### src/rtl/pipe_hazard_ctrl.sv
// Pipeline stall/flush controller: merges per-source stall requests into per-stage holds,
// sequences post-reset drain and branch flushes, and watches for stuck stalls.
// Optional performance counters are enabled with the macro PIPE_HAZARD_CTRL_PERF_EN.
module pipe_hazard_ctrl #(
    parameter int NUM_STAGES   = 5,
    parameter int NUM_REQ      = 3,
    parameter logic [NUM_REQ*NUM_STAGES-1:0] STALL_MASK = {3{5'b11011}},
    parameter int INIT_CYCLES  = 2,
    parameter int FLUSH_CYCLES = 1,
    parameter int WDOG_LIMIT   = 1024,
    parameter int SW           = $clog2(NUM_STAGES + 1)
) (
    input  logic                  clk,
    input  logic                  rst,
    input  logic                  rdy,
    input  logic [NUM_REQ-1:0]    stall_req,
    input  logic                  flush_req,
    input  logic [SW-1:0]         flush_stage,
    output logic [NUM_STAGES-1:0] stall_signal,
    output logic [NUM_STAGES-1:0] flush_signal,
    output logic                  busy,
    output logic                  stall_timeout
`ifdef PIPE_HAZARD_CTRL_PERF_EN
    ,
    input  logic                  perf_clr,
    output logic [31:0]           perf_stall_cycles,
    output logic [31:0]           perf_flush_events
`endif
);

    localparam int CNT_MAX = (INIT_CYCLES > FLUSH_CYCLES) ? INIT_CYCLES : FLUSH_CYCLES;
    localparam int CW      = (CNT_MAX > 1) ? $clog2(CNT_MAX) : 1;
    localparam int WW      = $clog2(WDOG_LIMIT + 1);

    localparam logic [CW-1:0] INIT_LOAD  = CW'(INIT_CYCLES - 1);
    localparam logic [CW-1:0] FLUSH_LOAD = CW'(FLUSH_CYCLES - 1);
    localparam logic [WW-1:0] WD_MAX     = WW'(WDOG_LIMIT);
    localparam logic [SW-1:0] STAGE_MAX  = SW'(NUM_STAGES);

    typedef enum logic [1:0] {
        ST_INIT  = 2'd0,
        ST_RUN   = 2'd1,
        ST_FLUSH = 2'd2
    } state_t;

    state_t          state_q, state_d;
    logic [CW-1:0]   cnt_q, cnt_d;
    logic [SW-1:0]   fl_stage_q, fl_stage_d;
    logic [WW-1:0]   wd_cnt_q, wd_cnt_d;
    logic            timeout_d;
    logic            flush_accept;
    logic [SW-1:0]   req_stage;
    logic [NUM_STAGES-1:0] mask_or;
    logic [NUM_STAGES-1:0] fl_vec;

    always_comb begin
        mask_or = '0;
        for (int i = 0; i < NUM_REQ; i++) begin
            if (stall_req[i]) begin
                mask_or = mask_or | STALL_MASK[i*NUM_STAGES +: NUM_STAGES];
            end
        end
    end

    always_comb begin
        fl_vec = '0;
        for (int k = 0; k < NUM_STAGES; k++) begin
            fl_vec[k] = (k < int'(fl_stage_q));
        end
    end

    assign req_stage = (flush_stage > STAGE_MAX) ? STAGE_MAX : flush_stage;

    always_comb begin
        state_d      = state_q;
        cnt_d        = cnt_q;
        fl_stage_d   = fl_stage_q;
        wd_cnt_d     = wd_cnt_q;
        timeout_d    = stall_timeout;
        flush_accept = 1'b0;
        if (rdy) begin
            case (state_q)
                ST_INIT: begin
                    if (cnt_q == '0) begin
                        state_d = ST_RUN;
                    end else begin
                        cnt_d = cnt_q - 1'b1;
                    end
                end
                ST_RUN: begin
                    if (flush_req) begin
                        state_d      = ST_FLUSH;
                        fl_stage_d   = req_stage;
                        cnt_d        = FLUSH_LOAD;
                        flush_accept = 1'b1;
                    end
                end
                ST_FLUSH: begin
                    // A second redirect restarts the window; the deeper (older) one wins.
                    if (flush_req) begin
                        cnt_d        = FLUSH_LOAD;
                        fl_stage_d   = (req_stage > fl_stage_q) ? req_stage : fl_stage_q;
                        flush_accept = 1'b1;
                    end else if (cnt_q == '0) begin
                        state_d = ST_RUN;
                    end else begin
                        cnt_d = cnt_q - 1'b1;
                    end
                end
                default: begin
                    state_d = ST_INIT;
                    cnt_d   = INIT_LOAD;
                end
            endcase
            if ((state_q == ST_RUN) || (state_q == ST_FLUSH)) begin
                if (|stall_req) begin
                    if (wd_cnt_q != WD_MAX) begin
                        wd_cnt_d = wd_cnt_q + 1'b1;
                    end
                end else begin
                    wd_cnt_d = '0;
                end
                if (wd_cnt_d == WD_MAX) begin
                    timeout_d = 1'b1;
                end
            end
        end
    end

    always_comb begin
        stall_signal = mask_or;
        flush_signal = '0;
        busy         = 1'b0;
        if (rst) begin
            stall_signal = '1;
            busy         = 1'b1;
        end else begin
            case (state_q)
                ST_INIT: begin
                    stall_signal = '1;
                    busy         = 1'b1;
                end
                ST_RUN: begin
                    busy = 1'b0;
                end
                ST_FLUSH: begin
                    flush_signal = fl_vec;
                    stall_signal = mask_or & ~fl_vec;
                    busy         = 1'b1;
                end
                default: begin
                    stall_signal = '1;
                    busy         = 1'b1;
                end
            endcase
            if (!rdy) begin
                stall_signal = '1;
                flush_signal = '0;
            end
        end
    end

    always_ff @(posedge clk) begin
        if (rst) begin
            state_q       <= ST_INIT;
            cnt_q         <= INIT_LOAD;
            fl_stage_q    <= '0;
            wd_cnt_q      <= '0;
            stall_timeout <= 1'b0;
        end else begin
            state_q       <= state_d;
            cnt_q         <= cnt_d;
            fl_stage_q    <= fl_stage_d;
            wd_cnt_q      <= wd_cnt_d;
            stall_timeout <= timeout_d;
        end
    end

`ifdef PIPE_HAZARD_CTRL_PERF_EN
    always_ff @(posedge clk) begin
        if (rst || perf_clr) begin
            perf_stall_cycles <= '0;
            perf_flush_events <= '0;
        end else if (rdy && ((state_q == ST_RUN) || (state_q == ST_FLUSH))) begin
            if (|stall_signal) begin
                perf_stall_cycles <= perf_stall_cycles + 32'd1;
            end
            if (flush_accept) begin
                perf_flush_events <= perf_flush_events + 32'd1;
            end
        end
    end
`endif

endmodule

### config.mk
export PLATFORM = ihp-sg13g2
export DESIGN_NAME = pipe_hazard_ctrl
export DESIGN_NICKNAME = d
export VERILOG_FILES = /design/src/rtl/pipe_hazard_ctrl.sv
export SDC_FILE = /design/constraint.sdc
export NUM_CORES = 1
export LEC_CHECK = 0
export BUFFER_PORTS_ARGS = -buffer_cell sg13g2_buf_2
export CORE_MARGIN = 20
export CORE_UTILIZATION = 30
export CTS_BUF_LIST = sg13g2_buf_2 sg13g2_buf_4 sg13g2_buf_8
export DETAILED_ROUTE_END_ITERATION = 16
export PLACE_DENSITY = 0.54
export SYNTH_ARGS = -nofsm -noshare
export SYNTH_HDL_FRONTEND = slang
export SYNTH_SLANG_ARGS = --single-unit
export TNS_END_PERCENT = 5
### constraint.sdc
create_clock -name clk -period 3.3 [get_ports clk]
set_input_delay 0.165 -clock clk [delete_from_list [all_inputs] [get_ports clk]]
set_output_delay 0.165 -clock clk [all_outputs]
set_load 0.02 [all_outputs]
==> Word level (Yosys, flattened, before mapping) <==
Cells that the tools add are included.
{ "totals": {"reg_bits": 18} }
{ "op_classes": {"muxes": 28, "eq_ne": 8, "n_addsub": 2, "n_lt_le_gt_ge": 7, "n_reduce_logical": 9, "n_bitwise": 2} }
{ "op_table": {"columns": ["op", "n"], "rows": [
  ["$mux W11", 4],
  ["$mux W5", 8],
  ["$mux W3", 4],
  ["$add A11 B1 Y11 const B", 1],
  ["$eq A11 B11 Y1 const B", 1],
  ["$ne A11 B11 Y1 const B", 1],
  ["$pmux W5 S2", 1],
  ["$ne A2 B2 Y1 const B", 4],
  ["$lt A1 B3 Y1 const A", 2],
  ["$lt A2 B3 Y1 const A", 2],
  ["$mux W2", 3],
  ["$pmux W2 S3", 1],
  ["$pmux W3 S2", 1],
  ["$reduce_and A3 Y1", 2],
  ["$and A5 B5 Y5", 1],
  ["$mux W1", 5],
  ["$not A5 Y5", 1],
  ["$reduce_and A5 Y1", 1],
  ["$reduce_and A2 Y1", 2],
  ["$gt A3 B3 Y1", 1],
  ["$gt A3 B3 Y1 const B", 1],
  ["$lt A3 B3 Y1 const A", 1],
  ["$pmux W1 S3", 1],
  ["$reduce_or A3 Y1", 1],
  ["other kinds (6)", 6]
]} }

==> Longest topological paths before layout <==
Gate-level depths: netlist of the first run.
{ "logic_depth": {"word_depth": 7, "mapped_depth": 6} }

==> Worst setup path before layout of the first run <==
OpenSTA, ideal clock, no wires.
{ "synth_path": {"path_type": "flip-flop to flip-flop", "start": "register state_q[1]", "end": "register fl_stage_q[2]", "path_buffers": 1, "synth_period_minus_slack_ps": 1135, "setup_slack_ps": 2165, "arrival_time_ps": 1013, "stages_incl_launch_ff": 7, "path_cell_list": "dfrbpq_1 xor2_1 and2_1 buf_8 nand2_2 a221oi_1 mux2_1"} }
{ "synth_between": {"elab_chain_cells": 3} }
{ "synth_lines": {"columns": ["item", "line_no", "source"], "rows": [
  ["from (decl)", "46", "state_t state_q, state_d;"],
  ["from (signal assigned)", "171", "state_q <= state_d;"],
  ["$eq A2 B2 Y1 or $eq A2 B1 Y1 (tied branches)", "82", "case (state_q)"],
  ["$ne A2 B2 Y1 (no source line) or $reduce_bool A2 Y1 (tied branches)", null, null],
  ["$reduce_and A5 Y1 (no source line)", null, null],
  ["to (signal assigned)", "173", "fl_stage_q <= fl_stage_d;"],
  ["to (decl)", "48", "logic [SW-1:0] fl_stage_q, fl_stage_d;"]
]} }
Several ways; a longest one is shown, not always the timed one.
A chain may end at the register's enable or synchronous reset.

==> Final worst setup path of the first run <==
{ "layout_path": {"start": "register state_q[0]", "end": "output port stall_signal[4]"} }
{ "layout_between": {"elab_chain_cells": 4} }
{ "layout_lines": {"columns": ["item", "line_no", "source"], "rows": [
  ["$eq A2 B2 Y1 or $eq A2 B1 Y1 (tied branches)", "138", "case (state_q)"],
  ["$pmux W5 S2 *", "138", null],
  ["$mux W5 *", "156", "if (!rdy) begin"],
  ["$mux W5 *", "134", "if (rst) begin"],
  ["to (decl)", "19", "output logic [NUM_STAGES-1:0] stall_signal,"]
]} }
Mark *: on every way between the ends. The rest lies on a longest branch, timed or not.

==> out/qor.txt, run 1 <==
# fillers -> 493
nets@finish -> 221
Initial Util -> 31.3%
Syn Area/Cell -> 13.7 um^2
internal power -> 368 uW
via count -> 1183
critical path peak fanout -> 7
max_cap viols -> 0
H-tree depth -> 2
post-route minimum period -> 1300 ps
clock share of power -> 24.8%
Synth Warn # -> 1
CTS max path bufs -> 2
count leader, synth -> nor2_1
setup TNS -> 0 ps
cell taking the most area after synthesis -> dfrbpq_1
Worst Tran Pin Value -> 314 ps
Final Hold Fails -> 0
Synth Register Bits -> 18
tapcell count -> 0
RD Place Congestion -> 0.500
share of layout cells above drive strength 1 -> 14.7%
Root Driver -> buf_4
die area -> 15900 um^2
Main synth FF type -> dfrbpq_1
Slew HR -> 87.5%
Die Y -> 126 um
chip width -> 126 um
core area -> 7150 um^2
R2R setup slack -> 2010 ps
Critical Path RT -> 3130 ps
worst skew pair latency -> 190 ps
capture point of the worst path -> stall_signal[4]
worst min-delay path category -> in2reg
post-layout power -> 444 uW
1st-pass router iterations -> 4
Logic pwr share -> 7.4%
Via density -> 5.61
critical path type -> reg2out
# diodes -> 0
dpl hpwl -> 3380 um
Setup crit end kind -> output port
net switching power -> 75.7 uW
Cells after Synth -> 163
clock sinks -> 18
status -> finished, final reports clean
hold slack -> 220 ps
post-synthesis sequential area ratio -> 39.5%
largest net degree at the start of global routing -> 9
global-route wire length before repair -> 7140 um
Post-synth top cells -> nor2_1 (22), o21ai_1 (20), dfrbpq_1 (18), a21oi_1 (12), nand2_1 (10)
Final Skew -> 5.14 ps
Yosys top cell area share -> 39.5%
area of the mapped netlist -> 2230 um^2
boundary pin count -> 22
placed cell count -> 204
# port buffers -> 21
final core area utilization -> 36.9%
All-Layer GR Usage -> 3.96%
Sw Ratio -> 17.1%
clock-pin slew on the worst setup and hold paths -> 40 ps
post-route insts no fill -> 211
synth unique cells -> 30
# resized after CTS -> 0
synthesis-to-layout area growth -> 18.0%
WL final -> 4340 um
1st-iter DRT viols -> 57
CP startpoint -> state_q[0]
power density cells -> 168 nW/um^2
wire per inst -> 20.6 um
worst r2r dst -> fl_stage_q[2]
final period utilization -> 39.3%
setup bufs post-CTS -> 0
R2R depth -> 5
Critical Path Source Type -> flip-flop
max-fanout violation count -> 0
remaining global-route overflow -> 0
vias in the first global route -> 1262
initial antenna violation count -> 0
Hold-fix buffers, CTS -> 0
DRC viols -> 0
final setup violation count -> 0
Arr. time, crit path -> 1130 ps
Worst R2R Start -> state_q[0]
post-route ant nets -> 0
Worst VDD drop -> 2.81 mV
TritonCTS clock tree -> done
share of power burned in registers -> 67.8%
Rows -> 22
Synth area leaders -> dfrbpq_1 (39%), o21ai_1 (8.1%), nor2_1 (7.1%)
Num CTS Buffers -> 5
unrepaired setup endpoints after global routing -> false
Pleak -> 285 nW
Slew Limit Fails -> 0
maximum clock rate -> 771 MHz
power by group through the flow:
stage	logic, mW	registers [mW]	clock network (mW)
final	0.0330	0.301	0.110
after global routing	0.0374	0.301	0.123
after CTS	0.0329	0.301	0.114
after detailed placement	0.0328	0.304	0
after global placement	0.0328	0.304	0
after floorplan	0.0222	0.303	0
stage by stage:
step,instance area (um^2),setup WS [ps]
2_1_floorplan,2360,2160
3_3_place_gp,2550,2020
3_5_place_dp,2550,2010
4_1_cts,2630,2000
5_1_grt,2630,1910
6_report,2630,2000
critical path: stages, from the launching register on:
cell      delay, ps
dfrbpq_1        250
xor2_1          190
and2_1          190
o21ai_1          90
a21o_1          120
buf_2           100
worst min path at each step:
stage | from | end | slack, ps | cells past startpoint
finish | flush_req | state_q[1] | 220 | 3
global route | flush_req | state_q[1] | 220 | 3
CTS | flush_req | state_q[1] | 210 | 3
detailed placement | stall_timeout | stall_timeout | 290 | 2
global placement | stall_timeout | stall_timeout | 280 | 2
floorplan | flush_req | state_q[1] | 280 | 2
cell families (layout without fill, tap and decap cells):
logic type                count (synthesis)  after routing  share of synthesized area [%]
DFF                                      18             18                           39.5
AOI/OAI and AO/OA                        41             41                           17.7
and+or+nand+nor                          83             83                           33.3
muxes                                     4              4                           3.25
buffers and inverters                    14             45                           4.63
xor gates and xnor gates                  2              2                           1.30
other                                     1             18                          0.325
sequential cells by signal, indices dropped and copies added, names as in the netlist:
signal and count:
cnt_q 1, state_q 2, stall_timeout 1, wd_cnt_q 11, fl_stage_q 3
cell type report:
type,count,area (um^2),area share (%)
Inverter,9,49.0,1.86
Timing Repair Buffer,29,249,9.44
Sequential cell,18,882,33.5
Clock buffer,5,72.6,2.75
Multi-Input combinational cell,130,1240,47.1
Tie cell,18,131,4.96
Clock inverter,2,10.9,0.413
routing by layer:
metal	track usage [%]	routed length, um	vias up
Metal1	-	-	655
Metal2	9.16	2240	526
Metal3	6.94	2090	2
Metal4	0	5	0
Metal5	0	0	-
cells in the final DEF (no fill, tap or decap), types with 6 or more instances in the layout:
| cell type | n |
|---|---|
| o21ai_1 | 20 |
| nor2_1 | 22 |
| dfrbpq_1 | 18 |
| nand2_1 | 10 |
| a21oi_1 | 12 |
| nor3_1 | 9 |
| tiehi | 18 |
| inv_1 | 11 |
| buf_1 | 8 |
| and2_1 | 9 |
| nor2b_1 | 9 |
| buf_2 | 21 |
| a22oi_1 | 6 |
Note: power is estimated with default switching activity, not from simulation.
==> inputs of run 2 (changes only) <==
==> constraint.sdc (replaced) <==
create_clock -name clk -period 1.2 [get_ports clk]
set_input_delay 0.06 -clock clk [delete_from_list [all_inputs] [get_ports clk]]
set_output_delay 0.06 -clock clk [all_outputs]
set_load 0.02 [all_outputs]
==> run 2 against run 1 <==
Combinational power rose to 3.0 times the previous value. Non-clock buffer count increased by 12. Flip-flop and latch count stayed put. Sequential power grew to 2.7 times the previous value. Sequential share of layout area decreased by 1.2 points. Cell count increased by 5.7%. Design area up 3.8%. Critical endpoint unchanged. Largest cell class unchanged. Largest power group unchanged.
==> out/qor.txt, run 2 (synthesis gave the netlist of run 1 again) <==
vias in the first global route -> 1275 (was 1262)
most frequent cells in the layout -> buf_2 (24), nor2_1 (21), o21ai_1 (20) (was nor2_1 (22), buf_2 (21), o21ai_1 (20))
post-route ant nets -> 0 (unchanged)
CP most frequent cell -> buf_2
unrepaired setup endpoints after global routing -> true (was false)
synthesis-to-layout area growth -> 22.4% (was 18.0%)
chip width -> 126 um (unchanged)
Hold-fix buffers, CTS -> 0 (unchanged)
Hold Crit Depth -> 2 (was 3)
WL final -> 4390 um (was 4340 um)
remaining global-route overflow -> 0 (unchanged)
Final WS setup -> 76.7 ps (was 2000 ps)
placed cell count -> 213 (was 204)
Num CTS Buffers -> 5 (unchanged)
All-Layer GR Usage -> 4.01% (was 3.96%)
max_cap viols -> 0 (unchanged)
maximum clock rate -> 890 MHz
Critical Path Source Type -> flip-flop (unchanged)
initial antenna violation count -> 0 (unchanged)
hold path start -> rst (was flush_req)
critical path peak fanout -> 6 (was 7)
largest net degree at the start of global routing -> 9 (unchanged)
# port buffers -> 21 (unchanged)
Setup crit end kind -> output port (unchanged)
Worst R2R Start -> wd_cnt_q[5] (was state_q[0])
tapcell count -> 0 (unchanged)
clock-pin slew on the worst setup and hold paths -> 40 ps (about the same)
post-route minimum period -> 1120 ps
# diodes -> 0 (unchanged)
status -> finished, final reports clean (unchanged)
core area -> 7150 um^2 (unchanged)
share of layout cells above drive strength 1 -> 16.6% (was 14.7%)
wire per inst -> 19.7 um (was 20.6 um)
Multi-input gate area -> 1250 um^2 (was 1240 um^2)
flip-flop and latch area -> 884 um^2 (was 882 um^2)
DRC viols -> 0 (unchanged)
setup TNS -> 0 ps (unchanged)
Worst Tran Pin Value -> 226 ps (was 314 ps)
Worst path top cell family by delay -> flip-flops (unchanged)
Final Skew -> 3.13 ps (was 5.14 ps)
crit path cell chain -> xor2_1 > buf_2 > and2_2 > o21ai_1 > a21o_1 > buf_2 (was xor2_1 > and2_1 > o21ai_1 > a21o_1 > buf_2)
final setup violation count -> 0 (unchanged)
Initial Util -> 31.3% (unchanged)
nets@finish -> 233 (was 221)
# fillers -> 487 (was 493)
worst min-delay path category -> in2reg (unchanged)
1st-iter DRT viols -> 34 (was 57)
global-route wire length before repair -> 7180 um (was 7140 um)
R2R setup slack -> 100 ps (was 2010 ps)
clock sinks -> 18 (unchanged)
dpl hpwl -> 3370 um (was 3380 um)
Root Driver -> buf_4 (unchanged)
power density cells -> 449 nW/um^2 (was 168 nW/um^2)
max-fanout violation count -> 0 (unchanged)
Critical Path RT -> 1140 ps (was 3130 ps)
post-route insts no fill -> 223 (was 211)
Rows -> 22 (unchanged)
Slew HR -> 91.0% (was 87.5%)
Place WS -> 90.0 ps (was 2010 ps)
top flop regs -> wd_cnt_q: 11 flops, fl_stage_q: 3 flops, state_q: 2 flops (unchanged)
H-tree depth -> 2 (unchanged)
Pleak -> 279 nW (was 285 nW)
largest reg by FF count -> wd_cnt_q (unchanged)
via count -> 1248 (was 1183)
max reg flops -> 11 (unchanged)
delay of the slowest cell on the worst path -> 220 ps (was 250 ps)
Arr. time, crit path -> 1060 ps (was 1130 ps)
Die Y -> 126 um (unchanged)
Worst VDD drop -> 4.19 mV (was 2.81 mV)
hold slack -> 27.1 ps (was 220 ps)
critical path type -> reg2out (unchanged)
CTS max path bufs -> 2 (unchanged)
1st-pass router iterations -> 4 (unchanged)
Hold Path End -> state_q[1] (unchanged)
Slew Limit Fails -> 0 (unchanged)
boundary pin count -> 22 (unchanged)
commonest non-fill, non-tap cell in the layout -> buf_2 (was nor2_1)
slowest stage cell, crit path -> dfrbpq_2 (was dfrbpq_1)
CP Buf/Inv Count -> 2 (was 1)
TritonCTS clock tree -> done (unchanged)
final period utilization -> 93.6%
die area -> 15900 um^2 (unchanged)
worst r2r dst -> wd_cnt_q[9] (was fl_stage_q[2])
R2R depth -> 5 (unchanged)
worst skew pair latency -> 190 ps (about the same)
Final Hold Fails -> 0 (unchanged)
RD Place Congestion -> 0.495 (was 0.500)
Via density -> 5.60 (was 5.61)
==> run 2: layout make-up <==
cell class / instances / area share, %
clock buffer: 5 / 2.65
multi-input combinational: 130 / 45.6
sequential: 18 / 32.3
clock inverter: 2 / 0.398
timing repair buffer: 41 / 12.5
inverter: 9 / 1.79
tie: 18 / 4.78
==> run 2: power breakdown <==
group	switching (mW)	total, mW	internal (mW)
registers	0.00494	0.825	0.820
logic	0.0608	0.0999	0.0391
clock network	0.144	0.302	0.158
==> run 2: metal layers <==
layer	global-route usage, %	part of all wire [%]	wire (um)
Metal5	0	0.36	16
Metal4	0	2.1	94
Metal3	6.85	47	2070
Metal2	9.53	50	2210
==> run 2: worst max path at each step <==
| stage | start | to | cells after the start |
|---|---|---|---|
| floorplan | state_q[1] | fl_stage_q[2] | 6 |
| global placement | fl_stage_q[1] | fl_stage_q[0] | 5 |
| detailed placement | fl_stage_q[1] | fl_stage_q[0] | 5 |
| CTS | state_q[0] | stall_signal[4] | 6 |
| global route | state_q[0] | stall_signal[4] | 6 |
| finish | state_q[0] | stall_signal[4] | 6 |
==> run 2: timing repair <==
item,4_1_cts,5_1_grt
setup buffers,0,3
endpoints found under the setup margin,1,5
cloned,0,0
pin swaps,0,4
resized for setup,1,3
==> run 2: through the flow <==
step                      total power [mW]  instance area (um^2)  util, %
after floorplan                      0.895                  2360        -
after global placement               0.930                  2620     36.6
after detailed placement             0.930                  2620     36.6
after CTS                             1.24                  2700     37.8
after global routing                  1.29                  2730     38.3
final                                 1.23                  2730     38.3
==> inputs of run 3 (changes only) <==
--- a/config.mk
+++ b/config.mk
@@ -11,6 +11,7 @@
 export CTS_BUF_LIST = sg13g2_buf_2 sg13g2_buf_4 sg13g2_buf_8
 export DETAILED_ROUTE_END_ITERATION = 16
 export PLACE_DENSITY = 0.54
+export RECOVER_POWER = 50
 export SYNTH_ARGS = -nofsm -noshare
 export SYNTH_HDL_FRONTEND = slang
 export SYNTH_SLANG_ARGS = --single-unit
==> run 3 against run 2 <==
Wire length decreased by 0.36%. Clock power hardly changed. Combinational power about the same. Count of clock-buffer cells in the layout did not move. Worst hold slack got worse by 1.2 ps. Critical path depth stayed put.
==> out/qor.txt, run 3 (synthesis gave the netlist of run 1 again) <==
post-route insts no fill -> 223 (unchanged)
Final Hold Fails -> 0 (unchanged)
via count -> 1250 (was 1248)
wire per inst -> 19.6 um (was 19.7 um)
Metal4 WL -> 73 um (was 94 um)
nets@finish -> 233 (unchanged)
CP startpoint -> state_q[0] (unchanged)
Slew HR -> 91.0% (about the same)
Final Skew -> 3.14 ps (was 3.13 ps)
critical path peak fanout -> 6 (unchanged)
initial antenna violation count -> 0 (unchanged)
worst min-delay path category -> in2reg (unchanged)
clock-pin slew on the worst setup and hold paths -> 40 ps (about the same)
flip-flop and latch area -> 884 um^2 (unchanged)
Via density -> 5.61 (was 5.60)
# diodes -> 0 (unchanged)
# fillers -> 488 (was 487)
core area -> 7150 um^2 (unchanged)
most frequent cells in the layout -> buf_2 (23), nor2_1 (21), o21ai_1 (20) (was buf_2 (24), nor2_1 (21), o21ai_1 (20))
Multi-input gate area -> 1250 um^2 (unchanged)
CTS max path bufs -> 2 (unchanged)
Hold-fix buffers, CTS -> 0 (unchanged)
Critical Path Source Type -> flip-flop (unchanged)
R2R depth -> 5 (unchanged)
post-route minimum period -> 1120 ps (about the same)
critical path type -> reg2out (unchanged)
# port buffers -> 21 (unchanged)
Rows -> 22 (unchanged)
All-Layer GR Usage -> 4.01% (unchanged)
final period utilization -> 93.6% (about the same)
Worst VDD drop -> 4.18 mV (was 4.19 mV)
top flop regs -> wd_cnt_q: 11 flops, fl_stage_q: 3 flops, state_q: 2 flops (unchanged)
Slew Limit Fails -> 0 (unchanged)
commonest non-fill, non-tap cell in the layout -> buf_2 (unchanged)
R2R setup slack -> 100 ps (about the same)
unrepaired setup endpoints after global routing -> true (unchanged)
TritonCTS clock tree -> done (unchanged)
largest net degree at the start of global routing -> 9 (unchanged)
power density cells -> 449 nW/um^2 (about the same)
max_cap viols -> 0 (unchanged)
status -> finished, final reports clean (unchanged)
WL final -> 4380 um (was 4390 um)
DRT Metal2 WL -> 2210 um (about the same)
Pleak -> 278 nW (was 279 nW)
H-tree depth -> 2 (unchanged)
worst r2r dst -> wd_cnt_q[9] (unchanged)
DRC viols -> 0 (unchanged)
clock sinks -> 18 (unchanged)
worst skew pair latency -> 190 ps (about the same)
GRT busiest layer -> Metal2 (unchanged)
max-fanout violation count -> 0 (unchanged)
global-route wire length before repair -> 7180 um (unchanged)
final setup violation count -> 0 (unchanged)
GR Util Metal3 -> 6.85% (unchanged)
Worst R2R Start -> wd_cnt_q[5] (unchanged)
RD Place Congestion -> 0.495 (unchanged)
GR Layer Usage Metal4 -> 0% (unchanged)
tapcell count -> 0 (unchanged)
Die Y -> 126 um (unchanged)
remaining global-route overflow -> 0 (unchanged)
1st-iter DRT viols -> 34 (unchanged)
Metal3 WL -> 2090 um (was 2070 um)
Arr. time, crit path -> 1060 ps (about the same)
vias in the first global route -> 1275 (unchanged)
Cell Area, Placed -> 2620 um^2 (unchanged)
chip width -> 126 um (unchanged)
Worst Tran Pin Value -> 227 ps (was 226 ps)
die area -> 15900 um^2 (unchanged)
dpl hpwl -> 3370 um (unchanged)
Setup crit end kind -> output port (unchanged)
boundary pin count -> 22 (unchanged)
maximum clock rate -> 891 MHz (was 890 MHz)
max reg flops -> 11 (unchanged)
placed cell count -> 213 (unchanged)
post-route design area -> 2730 um^2 (about the same)
capture point of the worst path -> stall_signal[4] (unchanged)
share of layout cells above drive strength 1 -> 16.1% (was 16.6%)
Critical Path RT -> 1140 ps (about the same)
post-route ant nets -> 0 (unchanged)
synthesis-to-layout area growth -> 22.3% (was 22.4%)
1st-pass router iterations -> 4 (unchanged)
GR Util Metal2 -> 9.53% (unchanged)
Initial Util -> 31.3% (unchanged)
Num CTS Buffers -> 5 (unchanged)
Root Driver -> buf_4 (unchanged)
largest reg by FF count -> wd_cnt_q (unchanged)
## run 3: repair_timing
item / in CTS / in global routing
hold endpoints to repair: 0 / 0
gates cloned: 0 / 0
pin swaps: 0 / 4
setup buffers: 0 / 3
resized for setup: 1 / 3
endpoints found under the setup margin: 1 / 5
## run 3: how the worst min path moves through the flow
stage                     startpoint  cells past startpoint  slack [ps]         end
final                            rst                      2          30  state_q[1]
after floorplan            flush_req                      2         180  state_q[1]
after CTS                        rst                      2          20  state_q[1]
after detailed placement         rst                      2         230  state_q[1]
after global placement           rst                      2         230  state_q[1]
after global routing             rst                      2          20  state_q[1]
## run 3: stage by stage
step           TNS [ps]  setup WS, ps  power (mW)  hold slack, ps  util, %
5_1_grt           -36.5         -32.0        1.29            17.6     38.2
4_1_cts               0          12.8        1.24            19.6     37.8
6_report              0          77.1        1.23            25.8     38.2
2_1_floorplan         0          64.9       0.895             178        -
3_3_place_gp          0           102       0.930             229     36.6
3_5_place_dp          0          90.0       0.930             225     36.6
## run 3: final cells by class
| type | count | area share (%) |
|---|---|---|
| Tie cell | 18 | 4.78 |
| Timing Repair Buffer | 41 | 12.4 |
| Clock inverter | 2 | 0.398 |
| Clock buffer | 5 | 2.66 |
| Multi-Input combinational cell | 130 | 45.6 |
| Sequential cell | 18 | 32.3 |
| Inverter | 9 | 1.79 |
## run 3: power breakdown
| part | internal (mW) | total (mW) | switching (mW) |
|---|---|---|---|
| clock | 0.158 | 0.303 | 0.145 |
| combinational | 0.0391 | 0.100 | 0.0608 |
| sequential | 0.820 | 0.825 | 0.00494 |
## run 3: worst max-delay path: stages (launching register included)
cell and delay (ps):
dfrbpq_2 220, xor2_1 130, buf_2 100, and2_2 130, o21ai_1 80, a21o_1 120, buf_2 100
## run 3: routing by layer
layer	part of all wire, %	vias up
Metal1	-	680
Metal2	51	554
Metal3	48	16
Metal4	1.7	0
Metal5	0	-
